File: src/rtl/seg7_pkg.sv
// Purpose: shared seven-segment glyph table, blank constant and decode helper.
// Latency: n/a (constants and a combinational function only).
// Backpressure: n/a.
// Contents: BLANK, GLYPH_TABLE[16] indexed by hex value, glyph_dec_t, seg7_decode().
package seg7_pkg;

  // Segment order is {g,f,e,d,c,b,a}, 1 = lit.
  localparam logic [6:0] BLANK = 7'h00;

  localparam logic [6:0] GLYPH_TABLE [16] = '{
    7'h3F, 7'h06, 7'h5B, 7'h4F, 7'h66, 7'h6D, 7'h7D, 7'h07,
    7'h7F, 7'h6F, 7'h77, 7'h7C, 7'h39, 7'h5E, 7'h79, 7'h71
  };

  typedef struct packed {
    logic       legal;
    logic [3:0] value;
  } glyph_dec_t;

  // Reverse lookup of the glyph table; legal=0 for blank and for any
  // pattern that is not one of the sixteen hex glyphs.
  function automatic glyph_dec_t seg7_decode(input logic [6:0] pat);
    glyph_dec_t d;
    d = '0;
    for (int i = 0; i < 16; i++) begin
      if (pat == GLYPH_TABLE[i]) begin
        d.legal = 1'b1;
        d.value = 4'(i);
      end
    end
    return d;
  endfunction

endpackage

File: src/rtl/seg7_fifo.sv
// Purpose: small synchronous FIFO holding decoded digits.
// Latency: a write is visible at the head one cycle after the write edge.
// Backpressure: head held until out_rdy; a write into a full buffer is
//   dropped (drop=1) unless a pop happens on the same edge.
// Ports: clk, reset (sync, active-high); in_vld/in_dat write side;
//   out_vld/out_rdy/out_dat read side; level occupancy; drop lost-write strobe.
module seg7_fifo #(
  parameter int DEPTH = 4,
  parameter int WIDTH = 4
) (
  input  logic                     clk,
  input  logic                     reset,
  input  logic                     in_vld,
  input  logic [WIDTH-1:0]         in_dat,
  output logic                     out_vld,
  input  logic                     out_rdy,
  output logic [WIDTH-1:0]         out_dat,
  output logic [$clog2(DEPTH):0]   level,
  output logic                     drop
);

  localparam int AW = $clog2(DEPTH);
  localparam logic [AW:0] FULL_LVL = (AW+1)'(DEPTH);

  logic [WIDTH-1:0] mem [DEPTH];
  logic [AW-1:0]    wr_ptr;
  logic [AW-1:0]    rd_ptr;
  logic             full;
  logic             pop;
  logic             wr;

  assign out_vld = (level != '0);
  assign full    = (level == FULL_LVL);
  assign pop     = out_vld && out_rdy;
  // When full, the slot being popped this edge is the one the write reuses.
  assign wr      = in_vld && (!full || pop);
  assign drop    = in_vld && full && !pop;
  // Head is read straight from storage so it is valid whenever out_vld is.
  assign out_dat = mem[rd_ptr];

  always_ff @(posedge clk) begin
    if (!reset && wr) begin
      mem[wr_ptr] <= in_dat;
    end
  end

  // DEPTH is a power of two, so pointers wrap by natural overflow.
  always_ff @(posedge clk) begin
    if (reset) begin
      wr_ptr <= '0;
      rd_ptr <= '0;
      level  <= '0;
    end else begin
      if (wr) begin
        wr_ptr <= wr_ptr + 1'b1;
      end
      if (pop) begin
        rd_ptr <= rd_ptr + 1'b1;
      end
      if (wr && !pop) begin
        level <= level + 1'b1;
      end else if (pop && !wr) begin
        level <= level - 1'b1;
      end
    end
  end

endmodule

File: src/rtl/seg7_capture.sv
// Purpose: sample an asynchronous 7-segment pattern, debounce it and queue decoded hex digits.
// Latency: a new pattern held steady before edge 0 appears on dig_valid after edge STABLE_CYCLES+3.
// Backpressure: digits wait in a FIFO_DEPTH buffer for dig_ready; when full they are dropped and overflow sticks.
// Ports: clk, reset (sync, active-high); seg_in {g,f,e,d,c,b,a}; dig_valid/dig_ready/dig_data
//   head-of-buffer handshake; fifo_level occupancy; err_count illegal-glyph count; overflow sticky drop flag.
module seg7_capture
  import seg7_pkg::*;
#(
  parameter int STABLE_CYCLES = 4,
  parameter int FIFO_DEPTH    = 4
) (
  input  logic                          clk,
  input  logic                          reset,
  input  logic [6:0]                    seg_in,
  input  logic                          dig_ready,
  output logic                          dig_valid,
  output logic [3:0]                    dig_data,
  output logic [$clog2(FIFO_DEPTH):0]   fifo_level,
  output logic [7:0]                    err_count,
  output logic                          overflow
);

  localparam logic [7:0] CNT_MAX = 8'(STABLE_CYCLES - 1);

  logic [6:0]  seg_s1;
  logic [6:0]  seg_s2;
  logic [6:0]  seg_prev;
  logic [6:0]  last_acc;
  logic [7:0]  stab_cnt;
  logic        push_vld;
  logic [3:0]  push_dat;
  logic        fifo_drop;
  logic        accept;
  glyph_dec_t  dec;

  assign dec = seg7_decode(seg_s2);

  // The saturated counter alone is not enough: on the cycle s2 changes the
  // counter still reflects the old pattern, so also require s2 to match its
  // previous value. Comparing with last_acc makes the event fire only once
  // per distinct stable pattern.
  assign accept = (stab_cnt == CNT_MAX) && (seg_s2 == seg_prev) && (seg_s2 != last_acc);

  always_ff @(posedge clk) begin
    if (reset) begin
      seg_s1    <= BLANK;
      seg_s2    <= BLANK;
      seg_prev  <= BLANK;
      last_acc  <= BLANK;
      stab_cnt  <= '0;
      push_vld  <= 1'b0;
      push_dat  <= '0;
      err_count <= '0;
      overflow  <= 1'b0;
    end else begin
      seg_s1   <= seg_in;
      seg_s2   <= seg_s1;
      seg_prev <= seg_s2;

      if (seg_s2 != seg_prev) begin
        stab_cnt <= '0;
      end else if (stab_cnt != CNT_MAX) begin
        stab_cnt <= stab_cnt + 1'b1;
      end

      // One register stage between the accept decision and the buffer write.
      push_vld <= accept && dec.legal;
      push_dat <= dec.value;

      if (accept) begin
        last_acc <= seg_s2;
        if (!dec.legal && (seg_s2 != BLANK) && (err_count != 8'hFF)) begin
          err_count <= err_count + 1'b1;
        end
      end

      if (fifo_drop) begin
        overflow <= 1'b1;
      end
    end
  end

  seg7_fifo #(
    .DEPTH (FIFO_DEPTH),
    .WIDTH (4)
  ) u_fifo (
    .clk     (clk),
    .reset   (reset),
    .in_vld  (push_vld),
    .in_dat  (push_dat),
    .out_vld (dig_valid),
    .out_rdy (dig_ready),
    .out_dat (dig_data),
    .level   (fifo_level),
    .drop    (fifo_drop)
  );

endmodule

File: config.mk
export PLATFORM = asap7
export DESIGN_NAME = seg7_capture
export DESIGN_NICKNAME = d
export VERILOG_FILES = /design/src/rtl/seg7_pkg.sv /design/src/rtl/seg7_fifo.sv /design/src/rtl/seg7_capture.sv
export SDC_FILE = /design/constraint.sdc
export NUM_CORES = 1
export LEC_CHECK = 0
export BUFFER_PORTS_ARGS = -buffer_cell BUFx2_ASAP7_75t_R
export CORE_MARGIN = 1
export CORE_UTILIZATION = 25
export CORNER = BC
export DETAILED_ROUTE_END_ITERATION = 7
export PLACE_DENSITY = 0.44
export REMOVE_ABC_BUFFERS = 1
export SKIP_CTS_REPAIR_TIMING = 1
export SYNTH_ARGS = -nofsm -noshare
export SYNTH_HDL_FRONTEND = slang
export SYNTH_SLANG_ARGS = --single-unit
File: constraint.sdc
# times in ps, capacitances in fF
create_clock -name clk -period 320 [get_ports clk]
set_clock_uncertainty 20 [all_clocks]
set_input_delay 48 -clock clk [delete_from_list [all_inputs] [get_ports clk]]
set_output_delay 48 -clock clk [all_outputs]
set_load 3 [all_outputs]
File: asap7_excerpts/config.mk
# Excerpt of asap7/config.mk
# A value set with ?= is a default, which the design's own settings replace.
export DONT_USE_CELLS          = *x1p*_ASAP7* *xp*_ASAP7*
export DONT_USE_CELLS          += SDF* ICG*
export PLACE_DENSITY ?= 0.60
export MIN_ROUTING_LAYER       ?= M2
export MIN_CLK_ROUTING_LAYER   ?= M4
export MAX_ROUTING_LAYER       ?= M7
File: asap7_excerpts/tech.lef
# Excerpt of asap7/lef/asap7_tech_1x_201209.lef
LAYER M1
  TYPE ROUTING ;
  DIRECTION VERTICAL ;
  PITCH 0.036 ;
  WIDTH 0.018 ;
END M1
LAYER M2
  TYPE ROUTING ;
  DIRECTION HORIZONTAL ;
  WIDTH 0.018 ;
  PITCH 0.045 0.036 ;
END M2
LAYER M3
  TYPE ROUTING ;
  DIRECTION VERTICAL ;
  PITCH 0.036 ;
  WIDTH 0.018 ;
END M3
LAYER M4
  TYPE ROUTING ;
  DIRECTION HORIZONTAL ;
  PITCH 0.048 ;
  WIDTH 0.024 ;
END M4
LAYER M5
  TYPE ROUTING ;
  DIRECTION VERTICAL ;
  PITCH 0.048 ;
  WIDTH 0.024 ;
END M5
LAYER M6
  TYPE ROUTING ;
  DIRECTION HORIZONTAL ;
  PITCH 0.064 ;
  WIDTH 0.032 ;
END M6
LAYER M7
  TYPE ROUTING ;
  DIRECTION VERTICAL ;
  PITCH 0.064 ;
  WIDTH 0.032 ;
  TYPE ROUTING ;
  DIRECTION VERTICAL ;
END M7
# Excerpt of asap7/lef/asap7sc7p5t_28_R_1x_220121a.lef
SITE asap7sc7p5t
  CLASS CORE ;
  SIZE 0.054 BY 0.270 ;
END asap7sc7p5t
File: asap7_excerpts/setRC.tcl
# Excerpt of asap7/setRC.tcl
# Resistance in kohm and capacitance in fF, per um of wire. Final timing uses extracted values instead.
set_layer_rc -layer M2 -resistance 4.62311E-02 -capacitance 1.84542E-01
set_layer_rc -layer M3 -resistance 3.63251E-02 -capacitance 1.53955E-01
set_layer_rc -layer M4 -resistance 2.03083E-02 -capacitance 1.89434E-01
set_layer_rc -layer M5 -resistance 1.93005E-02 -capacitance 1.71593E-01
set_layer_rc -layer M6 -resistance 1.18619E-02 -capacitance 1.76146E-01
set_layer_rc -layer M7 -resistance 1.25311E-02 -capacitance 1.47030E-01
set_wire_rc -signal -resistance 3.23151E-02 -capacitance 1.73323E-01
set_wire_rc -clock -resistance 5.13971E-02 -capacitance 1.44549E-01
File: asap7_excerpts/cells.lib
/* An excerpt, not the whole library; the values are those that the flow read. Cells: for some kinds
   of gate, the type with the most instances after synthesis of run 1. It also covers part of the
   worst setup path after layout of run 1. Delay tables are given for some arcs of that path.
   Further tables are examples, with their first few index points only. Units and nominal
   conditions, the same in each file, are given once. Everything else is left out. */
/* asap7/lib/NLDM/asap7sc7p5t_INVBUF_RVT_FF_nldm_220122.lib.gz */
library (asap7sc7p5t_INVBUF_RVT_FF_nldm_211120) {
  delay_model : table_lookup;
  capacitive_load_unit (1,ff);
  leakage_power_unit : "1pW";
  time_unit : "1ps";
  voltage_unit : "1V";
  nom_temperature : 0;
  nom_voltage : 0.77;
  operating_conditions (PVT_0P77V_0C) {
    process : 1;
    temperature : 0;
    voltage : 0.77;
  }
  cell (INVx1_ASAP7_75t_R) {
    area : 0.04374;
    leakage_power () {
      value : 32.6162;
    }
    pin (Y) {
      direction : output;
      function : "!A";
      max_capacitance : 46.08;
    }
    pin (A) {
      direction : input;
      capacitance : 0.683716;
      rise_capacitance : 0.683678;
      fall_capacitance : 0.683716;
    }
  }
}
/* asap7/lib/NLDM/asap7sc7p5t_SIMPLE_RVT_FF_nldm_211120.lib.gz */
library (asap7sc7p5t_SIMPLE_RVT_FF_nldm_250407) {
  lu_table_template (delay_template_7x7) {
    variable_1 : input_net_transition;
    variable_2 : total_output_net_capacitance;
  }
  power_lut_template (power_template_7x7) {
    variable_1 : input_transition_time;
    variable_2 : total_output_net_capacitance;
  }
  cell (NAND2x1_ASAP7_75t_R) {
    area : 0.08748;
    pin (Y) {
      direction : output;
      function : "(!A) + (!B)";
      max_capacitance : 46.08;
      timing () {
        related_pin : "B";
        timing_sense : negative_unate;
        timing_type : combinational;
        cell_rise (delay_template_7x7) {
          index_1 ("5, 10, 20, 40, 80, 160, 320");
          index_2 ("0.72, 1.44, 2.88, 5.76, 11.52, 23.04, 46.08");
          values ( \
            "6.22961, 8.31209, 12.2772, 19.9626, 35.14, 65.3641, 125.764", \
            "7.80387, 9.91639, 13.8902, 21.6295, 36.8554, 67.1283, 127.512", \
            "10.0462, 12.84, 17.2648, 25.0184, 40.2995, 70.6058, 131.058", \
            "13.3297, 16.99, 22.7989, 31.8865, 47.2529, 77.6117, 138.115", \
            "18.2496, 23.0692, 30.6842, 42.7136, 61.0688, 91.7357, 152.261", \
            "25.8527, 32.0535, 42.1948, 58.0262, 82.2779, 119.461, 180.477", \
            "38.1517, 46.3585, 59.5284, 80.5217, 112.785, 161.697, 236.168" \
          );
        }
      }
    }
    pin (A) {
      direction : input;
      capacitance : 1.07898;
      rise_capacitance : 1.07898;
      fall_capacitance : 1.04531;
    }
    pin (B) {
      direction : input;
      capacitance : 1.08055;
      rise_capacitance : 1.07894;
      fall_capacitance : 1.08055;
    }
  }
  cell (NOR2x1_ASAP7_75t_R) {
    area : 0.08748;
    cell_leakage_power : 45.8729;
    leakage_power () {
      value : 45.8729;
    }
    pin (Y) {
      direction : output;
      function : "(!A * !B)";
      max_capacitance : 46.08;
      internal_power () {
        related_pin : "B";
        rise_power (power_template_7x7) {
          index_1 ("5, 10");
          index_2 ("0.72, 1.44");
          values ( \
            "0.582777, 0.596245", \
            "0.567803, 0.578972" \
          );
        }
      }
    }
    pin (A) {
      direction : input;
      capacitance : 1.08944;
      rise_capacitance : 1.05275;
      fall_capacitance : 1.08944;
    }
    pin (B) {
      direction : input;
      capacitance : 1.10419;
      rise_capacitance : 1.10419;
      fall_capacitance : 1.10223;
    }
  }
  cell (OR2x2_ASAP7_75t_R) {
    area : 0.08748;
    pin (Y) {
      direction : output;
      function : "(A) + (B)";
      max_capacitance : 92.16;
      timing () {
        related_pin : "B";
        timing_sense : positive_unate;
        timing_type : combinational;
        cell_fall (delay_template_7x7) {
          index_1 ("5, 10, 20, 40, 80, 160, 320");
          index_2 ("1.44, 2.88, 5.76, 11.52, 23.04, 46.08, 92.16");
          values ( \
            "16.225, 18.6723, 22.7741, 29.9902, 43.6245, 70.4818, 124.008", \
            "17.7157, 20.1673, 24.2669, 31.485, 45.1278, 71.9987, 125.53", \
            "20.7449, 23.1828, 27.2918, 34.5244, 48.1613, 75.0262, 128.562", \
            "25.3558, 27.8826, 32.067, 39.4018, 53.0628, 79.912, 133.431", \
            "31.7211, 34.3749, 38.662, 46.0449, 59.873, 86.7579, 140.292", \
            "40.5492, 43.4688, 47.965, 55.4839, 69.2089, 96.2105, 149.902", \
            "53.1257, 56.3535, 61.3534, 69.1992, 83.0302, 109.82, 163.451" \
          );
        }
      }
    }
    pin (A) {
      direction : input;
      capacitance : 0.574119;
      rise_capacitance : 0.561511;
      fall_capacitance : 0.574119;
    }
    pin (B) {
      direction : input;
      capacitance : 0.572042;
      rise_capacitance : 0.572042;
      fall_capacitance : 0.571471;
    }
  }
}
/* asap7/lib/NLDM/asap7sc7p5t_SEQ_RVT_FF_nldm_220123.lib */
library (asap7sc7p5t_SEQ_RVT_FF_nldm_220123) {
  power_lut_template (passive_power_template_7x1) {
    variable_1 : input_transition_time;
  }
  cell (DFFHQNx1_ASAP7_75t_R) {
    area : 0.2916;
    leakage_power () {
      value : 150.698;
    }
    pin (QN) {
      direction : output;
      function : "IQN";
      max_capacitance : 46.08;
    }
    pin (CLK) {
      direction : input;
      capacitance : 0.52201;
      rise_capacitance : 0.517449;
      fall_capacitance : 0.52201;
      internal_power () {
        when : "(!D * !QN)";
        fall_power (passive_power_template_7x1) {
          index_1 ("5, 10, 20");
          values ( \
            "0.729938, 0.724046, 0.718802" \
          );
        }
      }
    }
    pin (D) {
      direction : input;
      capacitance : 0.62135;
      rise_capacitance : 0.62135;
      fall_capacitance : 0.619256;
    }
    ff (IQN,IQNN) {
      clocked_on : "CLK";
      next_state : "!D";
    }
  }
}
== The excerpt's cells in the synthesized netlist of run 1 ==
{| class="wikitable"
|+ Instances and area
! library cell !! number !! area of all instances (um2)
|-
| DFFHQNx1 || 75 || 21.870
|-
| NOR2x1 || 38 || 3.324
|-
| INVx1 || 37 || 1.618
|-
| NAND2x1 || 34 || 2.974
|-
| OR2x2 || 11 || 0.962
|-
| types not in the excerpt (27) || 210 || 22.934
|-
| all cells || 405 || 53.684
|}

== Worst setup path after layout of run 1, arc by arc ==
Loads are pin plus wire capacitance. Wire resistance can move a delay away from a plain table lookup.

* Kind: register to register
* Clock arrival at the launching flip-flop: 46.8 ps

{| class="wikitable"
|+ Arcs
! library cell !! arc !! transitions !! input wire delay (ps) !! slew at the input (ps) !! load (fF) !! cell delay (ps) !! arrival at the output (ps)
|-
| DFFHQNx1 || CLK -> QN || rise -> rise || 0.0 || 17.2 || 13.13 || 73.9 || 120.7
|-
| XOR2x2 || B -> Y || rise -> fall || 3.4 || 88.6 || 0.67 || 31.5 || 155.6
|-
| OR4x1 || C -> Y || fall -> fall || 0.1 || 8.2 || 1.93 || 30.0 || 185.6
|-
| OR2x2 || B -> Y || fall -> fall || 0.2 || 16.6 || 1.95 || 20.5 || 206.3
|-
| OR3x1 || B -> Y || fall -> fall || 0.1 || 9.5 || 2.13 || 24.7 || 231.1
|-
| BUFx3 || A -> Y || fall -> fall || 0.2 || 16.4 || 13.27 || 24.5 || 255.8
|-
| NAND2x1 || B -> Y || fall -> rise || 3.3 || 29.1 || 0.61 || 11.0 || 270.1
|-
| OA211x2 || B -> Y || rise -> rise || 0.1 || 12.4 || 0.82 || 20.3 || 290.5
|}

* Arrival time: 290.5 ps
* Required time: 340.1 ps
* Slack: 49.6 ps

==> impl_metrics.csv, run 1 <==
group,metric,value,unit
critical_path,crit_slowest_cell,"DFFHQNx1_ASAP7_75t_R",
critical_path,timing.critical_path.fanout_max,14,
logic_synthesis,synth_seq_area_share,0.4074,
critical_path,reg2reg_setup_slack,50,ps
clock_tree,cts_made_buffers,9,
drt,drt-total-wl,961,um
pwr,vdd_drop_max,3.448,mV
sta,post-route-period-util,0.8451,
critical_path,worst_ep_arrival_time,291,ps
drt,vias,3442,
placement,dp.final_hpwl,692.3,um
placement,place.gp.congestion,0.5320,
drt,drcViolationCount,0,
critical_path,critical_path.top_delay_family,"simple AND/OR/NAND/NOR gates",
placement,place.port_buffers,26,
sta,setup_violations,0,
global_routing,via_count_of_the_first_global_routing_pass,3205,
global_routing,grt.total_usage,0.04344,
floorplanning,std_cell_rows,53,
sta,slew_headroom,0.6621,
critical_path,setup.worst_path.end_class,"flop",
logic_synthesis,synth_seq_cells,75,
critical_path,kind_of_critical_path,"flop to flop",
global_routing,first_pass_grt_wire_length,1.560,mm
logic_synthesis,synth.area.top_cells,"DFFHQNx1_ASAP7_75t_R (41%), NOR2x1_ASAP7_75t_R (6.2%), NAND2x1_ASAP7_75t_R (5.5%)",
sta,drv_slew,0,
critical_path,worst-r2r-cell-count,7,
min_path,whs_path_depth,2,
logic_synthesis,netlist.top_cell.by_area,"DFFHQNx1_ASAP7_75t_R",
sta,rsz0062_at_grt,"false",
cells_and_area,syn2layout_area_growth,13.96,%
cells_and_area,layout.nets,453,
sta,max_clock_freq,3698,MHz
clock_tree,cts.sink_count,75,
clock_tree,clock_tree.buffer_depth,2,
floorplanning,core_area,208.6,um2
floorplanning,die_height,16.65,um
logic_synthesis,most_used_dff_post_synth,"DFFHQNx1_ASAP7_75t_R",
critical_path,worstSetupStartpointType,"flop",
logic_synthesis,post_synth.cell_area_avg,0.1326,um2
critical_path,critical-path-max-stage-delay,74,ps
logic_synthesis,yosysWarningCount,1,
critical_path,path_cells,"XOR2x2 -> OR4x1 -> OR2x2 -> OR3x1 -> BUFx3 -> NAND2x1 -> OA211x2",
critical_path,critical_path_data_required_time,340,ps
global_routing,largest_net_degree_at_the_start_of_global_routing,21,
sta,tns,0,ps
cells_and_area,fillerInstances,949,
status,run_status,"complete, no violations",
clock_tree,htreeDepth,3,
job,max_cap_violations,0,
drt,first_iter_violations,63,
clock_tree,cts_root_buf,"BUFx4_ASAP7_75t_R",
logic_synthesis,ys_top_cells_by_count,"DFFHQNx1_ASAP7_75t_R (75), NOR2x1_ASAP7_75t_R (38), INVx1_ASAP7_75t_R (37)",
logic_synthesis,library_cell_with_the_highest_instance_count_after_synthesis,"DFFHQNx1_ASAP7_75t_R",
floorplanning,top_level_pins,27,
cells_and_area,number_of_antenna_repair_diodes,0,
logic_synthesis,syn_inst,405,
placement,pre_cts_ws,49.14,ps
drt,vias_per_cell,6.224,
logic_synthesis,synth_cell_type_count,32,
floorplanning,fp.dieArea,277.3,um2
cells_and_area,final_layout_size_suffix_gt1_frac,0.3512,
pwr,cellLeakagePower,0.04047,uW
floorplanning,die_x,16.65,um
logic_synthesis,postSynth.asyncResetShare,0,
sta,post-route-worst-setup-slack,49.57,ps
sta,finalCriticalPeriod,270.4,ps
clock_tree,clk_latency,48,ps
global_routing,grt.overflow.total,0,
critical_path,worstSetupPathDepth,7,
pwr,power-per-cell-area,15900,nW/um2
drt,final_antenna_net_count,0,
critical_path,worst-path-buf-inv,1,
sta,timing_hold_violations_final,0,
clock_tree,cts.clk_slew.worst_paths,18,ps
drt,detail_route.wl_per_cell,1.738,um
logic_synthesis,syn_area,53.68,um2
drt,drt_first_pass_iters,3,
logic_synthesis,portion_of_synthesized_cell_area_occupied_by_the_leading_cell_type,0.4074,
min_path,min-delay-path-class,"primary input to flop",
floorplanning,initial_utilization,0.2573,
clock_tree,cts_tree,"built",
sta,worst_pin_slew,108.1,ps
kinds of logic (layout without fill, tap and decap cells):
| group | Yosys count | in the layout | synth area share |
|---|---|---|---|
| simple gates | 183 | 183 | 0.3207 |
| flops | 75 | 75 | 0.4074 |
| compound gates | 69 | 69 | 0.1426 |
| buf+inv | 57 | 99 | 0.06573 |
| xor+xnor | 20 | 20 | 0.05975 |
| fa+ha+maj | 1 | 1 | 0.003802 |
placed cells by master (no fill, tap or decap), types with 3 or more instances in the layout:
cell type | netlist | final
XNOR2x2_ASAP7_75t_R | 4 | 4
AND2x2_ASAP7_75t_R | 24 | 24
BUFx4_ASAP7_75t_R | 0 | 9
AND3x1_ASAP7_75t_R | 19 | 19
OR2x2_ASAP7_75t_R | 11 | 11
NAND2x1_ASAP7_75t_R | 34 | 34
XOR2x2_ASAP7_75t_R | 16 | 16
BUFx3_ASAP7_75t_R | 3 | 5
AND4x1_ASAP7_75t_R | 7 | 7
OR4x1_ASAP7_75t_R | 13 | 13
OR5x1_ASAP7_75t_R | 6 | 6
OA21x2_ASAP7_75t_R | 17 | 17
DFFHQNx1_ASAP7_75t_R | 75 | 75
NAND3x1_ASAP7_75t_R | 4 | 4
AND5x1_ASAP7_75t_R | 8 | 8
BUFx24_ASAP7_75t_R | 0 | 3
OR3x1_ASAP7_75t_R | 17 | 17
AOI21x1_ASAP7_75t_R | 10 | 10
BUFx2_ASAP7_75t_R | 11 | 42
AO21x1_ASAP7_75t_R | 15 | 15
INVx1_ASAP7_75t_R | 37 | 37
NOR2x1_ASAP7_75t_R | 38 | 38
OA211x2_ASAP7_75t_R | 17 | 17
sequential cells by signal, summed over array words and instances, names as in the netlist, named ones only:
register and count:
err_count 8, last_acc 7, overflow 1, push_dat 4, push_vld 1, seg_prev 7, seg_s1 7, seg_s2 7
stab_cnt 8, u_fifo.level 3, u_fifo.mem 16, u_fifo.rd_ptr 2, u_fifo.wr_ptr 2
layout make-up:
| cell class | instances | area (um2) | share of cell area |
|---|---|---|---|
| Inverter | 37 | 1.618 | 0.02645 |
| Tap cell | 106 | 3.091 | 0.05052 |
| Clock inverter | 1 | 0.1166 | 0.001907 |
| Sequential cell | 75 | 21.87 | 0.3575 |
| Multi-Input combinational cell | 273 | 28.29 | 0.4623 |
| Clock buffer | 15 | 2.770 | 0.04528 |
| Timing Repair Buffer | 46 | 3.426 | 0.05601 |
worst paths after layout:
kind,startpoint,end
setup / recovery,seg_s2[3],last_acc[1]
hold / removal,reset,seg_s2[2]
setup reg to reg,seg_s2[3],last_acc[1]
hold reg to reg,seg_s1[2],seg_s2[2]
per-stage QoR:
step	hold WS (ps)	cell area, um2	std cells	utilization	total power (uW)
CTS	-12.13	60.08	538	0.2880	977.9
global placement	12.98	57.20	522	0.2741	608.2
detailed placement	13.08	57.20	522	0.2741	608.4
global route	2.546	61.18	553	0.2932	1001
floorplan	12.41	51.77	385	-	565.0
finish	3.803	61.18	553	0.2932	972.9
metal layers:
layer / vias up / GRT usage / share of wire / routed length, um
M3: 130 / 0.07954 / 0.46 / 446
M7: - / 0 / 0 / 0
M1: 1449 / - / - / -
M2: 1841 / 0.1029 / 0.44 / 427
M6: 0 / 0 / 0 / 0
M4: 22 / 0.01710 / 0.067 / 64
M5: 0 / 0.01349 / 0.023 / 22
power breakdown:
part	internal, uW	switching [uW]	total [uW]
sequential	378	23.3	401
combinational	103	92.0	196
clock	240	136	376
total	721	252	973
(Power assumes the default switching activity.)
==> run 2, diff against run 1 <==
--- a/config.mk
+++ b/config.mk
@@ -10,7 +10,7 @@
 export CORE_UTILIZATION = 25
 export CORNER = BC
 export DETAILED_ROUTE_END_ITERATION = 7
-export PLACE_DENSITY = 0.44
+export PLACE_DENSITY = 0.45
 export REMOVE_ABC_BUFFERS = 1
 export SKIP_CTS_REPAIR_TIMING = 1
 export SYNTH_ARGS = -nofsm -noshare
==> constraint.sdc (replaced) <==
# times in ps, capacitances in fF
create_clock -name clk -period 240 [get_ports clk]
set_clock_uncertainty 20 [all_clocks]
set_input_delay 36 -clock clk [delete_from_list [all_inputs] [get_ports clk]]
set_output_delay 36 -clock clk [all_outputs]
set_load 3 [all_outputs]
==> run 2 against run 1 <==
Against the previous run: utilization up 2.0 points; largest cell class unchanged; global-route usage up 0.051 points; highest routed layer unchanged; largest power group unchanged; sequential share of layout area down 2.2 points; clock-buffer cell count down 3; non-clock buffer count up 49.
==> impl_metrics.csv, run 2 (synthesized netlist as in run 1, its figures left out) <==
group,metric,value,unit
sta,worst_pin_slew,70.86,ps
drt,vias_per_cell,6.056,
floorplanning,fp.dieArea,277.3,um2
critical_path,worstSetupStartpointType,"flop",
cells_and_area,fillerInstances,956,
drt,drt-total-wl,990,um
clock_tree,cts_tree,"built",
pwr,cellLeakagePower,0.04632,uW
cells_and_area,syn2layout_area_growth,21.70,%
critical_path,worst_ep_arrival_time,257,ps
clock_tree,cts_root_buf,"BUFx4_ASAP7_75t_R",
clock_tree,htreeDepth,3,
critical_path,kind_of_critical_path,"flop to flop",
global_routing,grt.total_usage,0.04395,
placement,dp.final_hpwl,738.1,um
sta,post-route-period-util,0.9849,
floorplanning,top_level_pins,27,
placement,place.gp.congestion,0.5376,
pwr,power-per-cell-area,18060,nW/um2
placement,place.port_buffers,26,
drt,detailroute.wirelength.m3,447,um
critical_path,startpoint_of_the_most_critical_setup_path,"seg_s2[3]",
clock_tree,clk_latency,49,ps
cells_and_area,layout_commonest_cell,"DFFHQNx1_ASAP7_75t_R",
cells_and_area,regMostFlops,"u_fifo.mem",
pwr,vdd_drop_max,3.416,mV
drt,drt_first_pass_iters,3,
cells_and_area,final_cells,603,
sta,drv_slew,0,
critical_path,crit_path_end,"err_count[0]",
clock_tree,clock_tree.buffer_depth,2,
global_routing,grt.overflow.total,0,
critical_path,crit-reg2reg-launch,"seg_s2[3]",
sta,tns,0,ps
cells_and_area,largest_registers,"u_fifo.mem x16, err_count x8, stab_cnt x8",
clock_tree,cts_made_buffers,9,
critical_path,critical_path_data_required_time,261,ps
drt,dr_wl_m4,50,um
drt,first_iter_violations,72,
drt,vias,3652,
sta,finalCriticalPeriod,236.4,ps
global_routing,first_pass_grt_wire_length,1.556,mm
cells_and_area,multi_input_comb_area,28.66,um2
placement,dp.cells,553,
clock_tree,cts.sink_count,75,
global_routing,largest_net_degree_at_the_start_of_global_routing,27,
critical_path,r2r_end,"err_count[0]",
status,run_status,"complete, no violations",
cells_and_area,largest_reg_flops,16,
cells_and_area,final_layout_size_suffix_gt1_frac,0.4266,
sta,finalHoldWorstSlack,12.30,ps
drt,detail_route.wl_per_cell,1.642,um
sta,timing_hold_violations_final,0,
global_routing,via_count_of_the_first_global_routing_pass,3187,
min_path,min-delay-path-class,"primary input to flop",
drt,final_antenna_net_count,0,
critical_path,worst-r2r-cell-count,7,
floorplanning,initial_utilization,0.2573,
floorplanning,die_x,16.65,um
drt,detail_route.wirelength.m2,466,um
cells_and_area,layout.nets,503,
floorplanning,core_area,208.6,um2
clock_tree,cts.clk_slew.worst_paths,19,ps
sta,setup_violations,0,
critical_path,timing.critical_path.fanout_max,5,
cells_and_area,number_of_antenna_repair_diodes,0,
sta,rsz0062_at_grt,"true",
cells_and_area,area.sequential,21.90,um2
floorplanning,die_height,16.65,um
floorplanning,std_cell_rows,53,
job,max_cap_violations,0,
critical_path,reg2reg_setup_slack,4,ps
sta,slew_headroom,0.7786,
sta,max_clock_freq,4231,MHz
drt,drcViolationCount,0,
cells_and_area,layout_common_cells,"DFFHQNx1_ASAP7_75t_R (73), BUFx2_ASAP7_75t_R (52), NOR2x1_ASAP7_75t_R (38)",
critical_path,setup.worst_path.end_class,"flop",
==> run 2: area by class of cell <==
class	count	area share
flip-flops and latches	75	0.3352
well taps	106	0.04731
clock inverters	4	0.005579
clock buffers	12	0.02366
multi-input cells	274	0.4387
inverters	37	0.02477
repair buffers	95	0.1247
==> run 2: worst max-delay path, cell delays in order (launching register included) <==
cell and delay (ps):
DFFHQNx2_ASAP7_75t_R 50, BUFx6f_ASAP7_75t_R 19, OR4x1_ASAP7_75t_R 29, OR4x1_ASAP7_75t_R 28, OAI21x1_ASAP7_75t_R 15, NOR3x2_ASAP7_75t_R 24
NAND3x1_ASAP7_75t_R 20, OA211x2_ASAP7_75t_R 21
==> run 2: how the worst min path moves through the flow <==
stage               from        end  slack (ps)  depth (start not counted)
6_report       seg_in[3]  seg_s1[3]          12                          5
3_3_place_gp   seg_s1[5]  seg_s2[5]          13                          1
2_1_floorplan      reset   overflow          11                          1
3_5_place_dp   seg_s1[0]  seg_s2[0]          13                          1
5_1_grt        seg_in[6]  seg_s1[6]           9                          5
4_1_cts        seg_in[3]  seg_s1[3]         -25                          2
==> run 2: metal layers <==
layer / track usage / vias to the layer above / part of all wire
M4: 0.01415 / 22 / 0.051
M5: 0.01726 / 0 / 0.025
M6: 0 / 0 / 0
M1: - / 1551 / -
M2: 0.1056 / 1954 / 0.47
M7: 0 / - / 0
M3: 0.07911 / 125 / 0.45
==> run 2: where the power goes <==
group | switching, uW | total (uW) | leakage [uW] | internal (uW)
logic | 142 | 304 | 0.0327 | 162
clock network | 182 | 353 | 0.00155 | 172
registers | 19.0 | 523 | 0.0121 | 504
total | 343 | 1180 | 0.0463 | 837
==> run 2: stage by stage <==
stage,area [um2],util,setup slack [ps],total power [uW]
after global routing,65.33,0.3131,-1.506,1219
after CTS,62.29,0.2985,-1.064,1174
final,65.33,0.3131,3.636,1180
after global placement,60.38,0.2894,-1.848,829.1
after detailed placement,60.38,0.2894,-4.126,829.8
after floorplan,51.77,-,-36.06,753.3
==> run 3, diff against run 2 <==
--- a/config.mk
+++ b/config.mk
@@ -7,10 +7,10 @@
 export LEC_CHECK = 0
 export BUFFER_PORTS_ARGS = -buffer_cell BUFx2_ASAP7_75t_R
 export CORE_MARGIN = 1
-export CORE_UTILIZATION = 25
+export CORE_UTILIZATION = 50
 export CORNER = BC
 export DETAILED_ROUTE_END_ITERATION = 7
-export PLACE_DENSITY = 0.45
+export PLACE_DENSITY = 0.74
 export REMOVE_ABC_BUFFERS = 1
 export SKIP_CTS_REPAIR_TIMING = 1
 export SYNTH_ARGS = -nofsm -noshare
==> run 3 against run 2 <==
Against the previous run: total power about the same; non-clock buffer count up 3; combinational power up 2%; sequential power about the same; clock power down 1%; largest cell class unchanged; largest power group unchanged.
==> impl_metrics.csv, run 3 (synthesized netlist as in run 1, its figures left out) <==
group,metric,value,unit
min_path,min-delay-path-class,"primary input to flop",
cells_and_area,regMostFlops,"u_fifo.mem",
clock_tree,clock_tree.buffer_depth,2,
cells_and_area,syn2layout_area_growth,20.40,%
drt,detail_route.wl_per_cell,1.613,um
placement,place.port_buffers,26,
global_routing,via_count_of_the_first_global_routing_pass,3351,
pwr,p_int,835.2,uW
critical_path,worstSetupStartpointType,"flop",
pwr,comb_power_share,0.262,
cells_and_area,layout.nets,506,
drt,drt-total-wl,929,um
cells_and_area,final_cells,576,
floorplanning,top_level_pins,27,
floorplanning,core_area,105.8,um2
floorplanning,std_cell_rows,38,
min_path,timing.hold.worst.start,"dig_ready",
sta,finalCriticalPeriod,237.2,ps
drt,drt_first_pass_iters,4,
drt,dr_wl_m4,55,um
cells_and_area,largest_reg_flops,16,
clock_tree,cts_root_buf,"BUFx2_ASAP7_75t_R",
floorplanning,initial_utilization,0.5073,
drt,detail_route.wirelength.m2,389,um
global_routing,largest_net_degree_at_the_start_of_global_routing,17,
cells_and_area,final_layout_size_suffix_gt1_frac,0.4360,
critical_path,worst_ep_arrival_time,257,ps
cells_and_area,layout.core_utilization,0.6108,
critical_path,startpoint_of_the_most_critical_setup_path,"seg_s2[3]",
sta,setup_violations,0,
drt,vias_per_cell,6.457,
critical_path,worst-r2r-cell-count,7,
clock_tree,cts.sink_count,75,
sta,drv_slew,0,
critical_path,r2r_end,"err_count[1]",
clock_tree,clk_latency,49,ps
pwr,vdd_drop_max,7.748,mV
cells_and_area,largest_registers,"u_fifo.mem x16, err_count x8, stab_cnt x8",
placement,place.gp.congestion,0.5598,
placement,dp.final_hpwl,668.2,um
clock_tree,cts.clk_slew.worst_paths,30,ps
floorplanning,die_height,12.36,um
cells_and_area,number_of_antenna_repair_diodes,0,
status,run_status,"complete, no violations",
job,max_cap_violations,0,
pwr,cellLeakagePower,0.04672,uW
min_path,whs_path_depth,5,
critical_path,timing.critical_path.fanout_max,7,
critical_path,kind_of_critical_path,"flop to flop",
pwr,netSwitchingPower,344.5,uW
sta,timing_hold_violations_final,0,
global_routing,grt.overflow.total,0,
sta,rsz0062_at_grt,"true",
drt,drcViolationCount,0,
critical_path,crit-reg2reg-launch,"seg_s2[3]",
critical_path,critical_path_data_required_time,260,ps
drt,first_iter_violations,107,
sta,post-route-period-util,0.9881,
global_routing,first_pass_grt_wire_length,1.476,mm
pwr,power-per-cell-area,18250,nW/um2
critical_path,reg2reg_setup_slack,3,ps
floorplanning,die_x,12.36,um
sta,worst_pin_slew,61.79,ps
cells_and_area,layout_common_cells,"DFFHQNx1_ASAP7_75t_R (72), BUFx2_ASAP7_75t_R (57), BUFx3_ASAP7_75t_R (42)",
floorplanning,fp.dieArea,152.8,um2
cells_and_area,layout_commonest_cell,"DFFHQNx1_ASAP7_75t_R",
drt,final_antenna_net_count,0,
global_routing,grt.total_usage,0.07387,
sta,max_clock_freq,4217,MHz
placement,dp.cells,527,
drt,vias,3719,
clock_tree,cts_tree,"built",
critical_path,setup.worst_path.end_class,"flop",
pwr,power.switching_fraction,0.2920,
pwr,seq_power_share,0.443,
min_path,worstHoldEndpoint,"overflow",
pwr,power.share.clock,0.295,
sta,slew_headroom,0.8069,
drt,detailroute.wirelength.m3,461,um
clock_tree,htreeDepth,3,
clock_tree,cts_made_buffers,9,
## run 3: layout make-up
class	count	area, um2
Inverter	37	1.648
Multi-Input combinational cell	274	28.66
Tap cell	76	2.216
Clock buffer	13	1.560
Clock inverter	3	0.2916
Timing Repair Buffer	98	8.340
Sequential cell	75	21.91
Fill cell	572	41.19
## run 3: stage by stage
| step | area (um2) | total power [uW] | setup TNS (ps) | hold WS [ps] | setup slack, ps |
|---|---|---|---|---|---|
| 2_1_floorplan | 51.77 | 753.3 | -278.4 | 10.73 | -36.06 |
| 3_3_place_gp | 59.73 | 828.9 | -5.225 | 13.05 | -2.025 |
| 3_5_place_dp | 59.73 | 830.8 | -7.357 | 13.11 | -2.716 |
| 4_1_cts | 61.59 | 1162 | -6.640 | -24.70 | -2.060 |
| 5_1_grt | 64.63 | 1213 | -15.64 | 6.280 | -2.619 |
| 6_report | 64.63 | 1180 | 0 | 10.07 | 2.849 |
## run 3: worst max-delay path, cell delays in order (launching register included)
cell and delay [ps]:
DFFHQNx2_ASAP7_75t_R 55, BUFx6f_ASAP7_75t_R 20, NAND2x1_ASAP7_75t_R 14, OR4x1_ASAP7_75t_R 21, AND2x2_ASAP7_75t_R 23, AND5x2_ASAP7_75t_R 32
AND5x1_ASAP7_75t_R 30, AO21x1_ASAP7_75t_R 12
## run 3: how the worst max path moves through the flow
stage | to | slack (ps) | cells past startpoint
finish | err_count[1] | 3 | 7
global route | err_count[3] | -3 | 7
CTS | err_count[6] | -2 | 7
detailed placement | err_count[6] | -3 | 7
global placement | err_count[6] | -2 | 7
floorplan | err_count[4] | -36 | 6
## run 3: power groups by stage
stage	clock network (uW)	registers [uW]	logic (uW)
floorplan	0	550	204
global placement	0	542	286
detailed placement	0	543	288
CTS	349	524	289
global route	364	525	324
finish	348	523	310
## run 3: per-layer routing
layer	track usage	share of wire
M2	0.1670	0.42
M3	0.1490	0.50
M4	0.01947	0.059
M5	0.02559	0.025
M6	0	0
M7	0	0
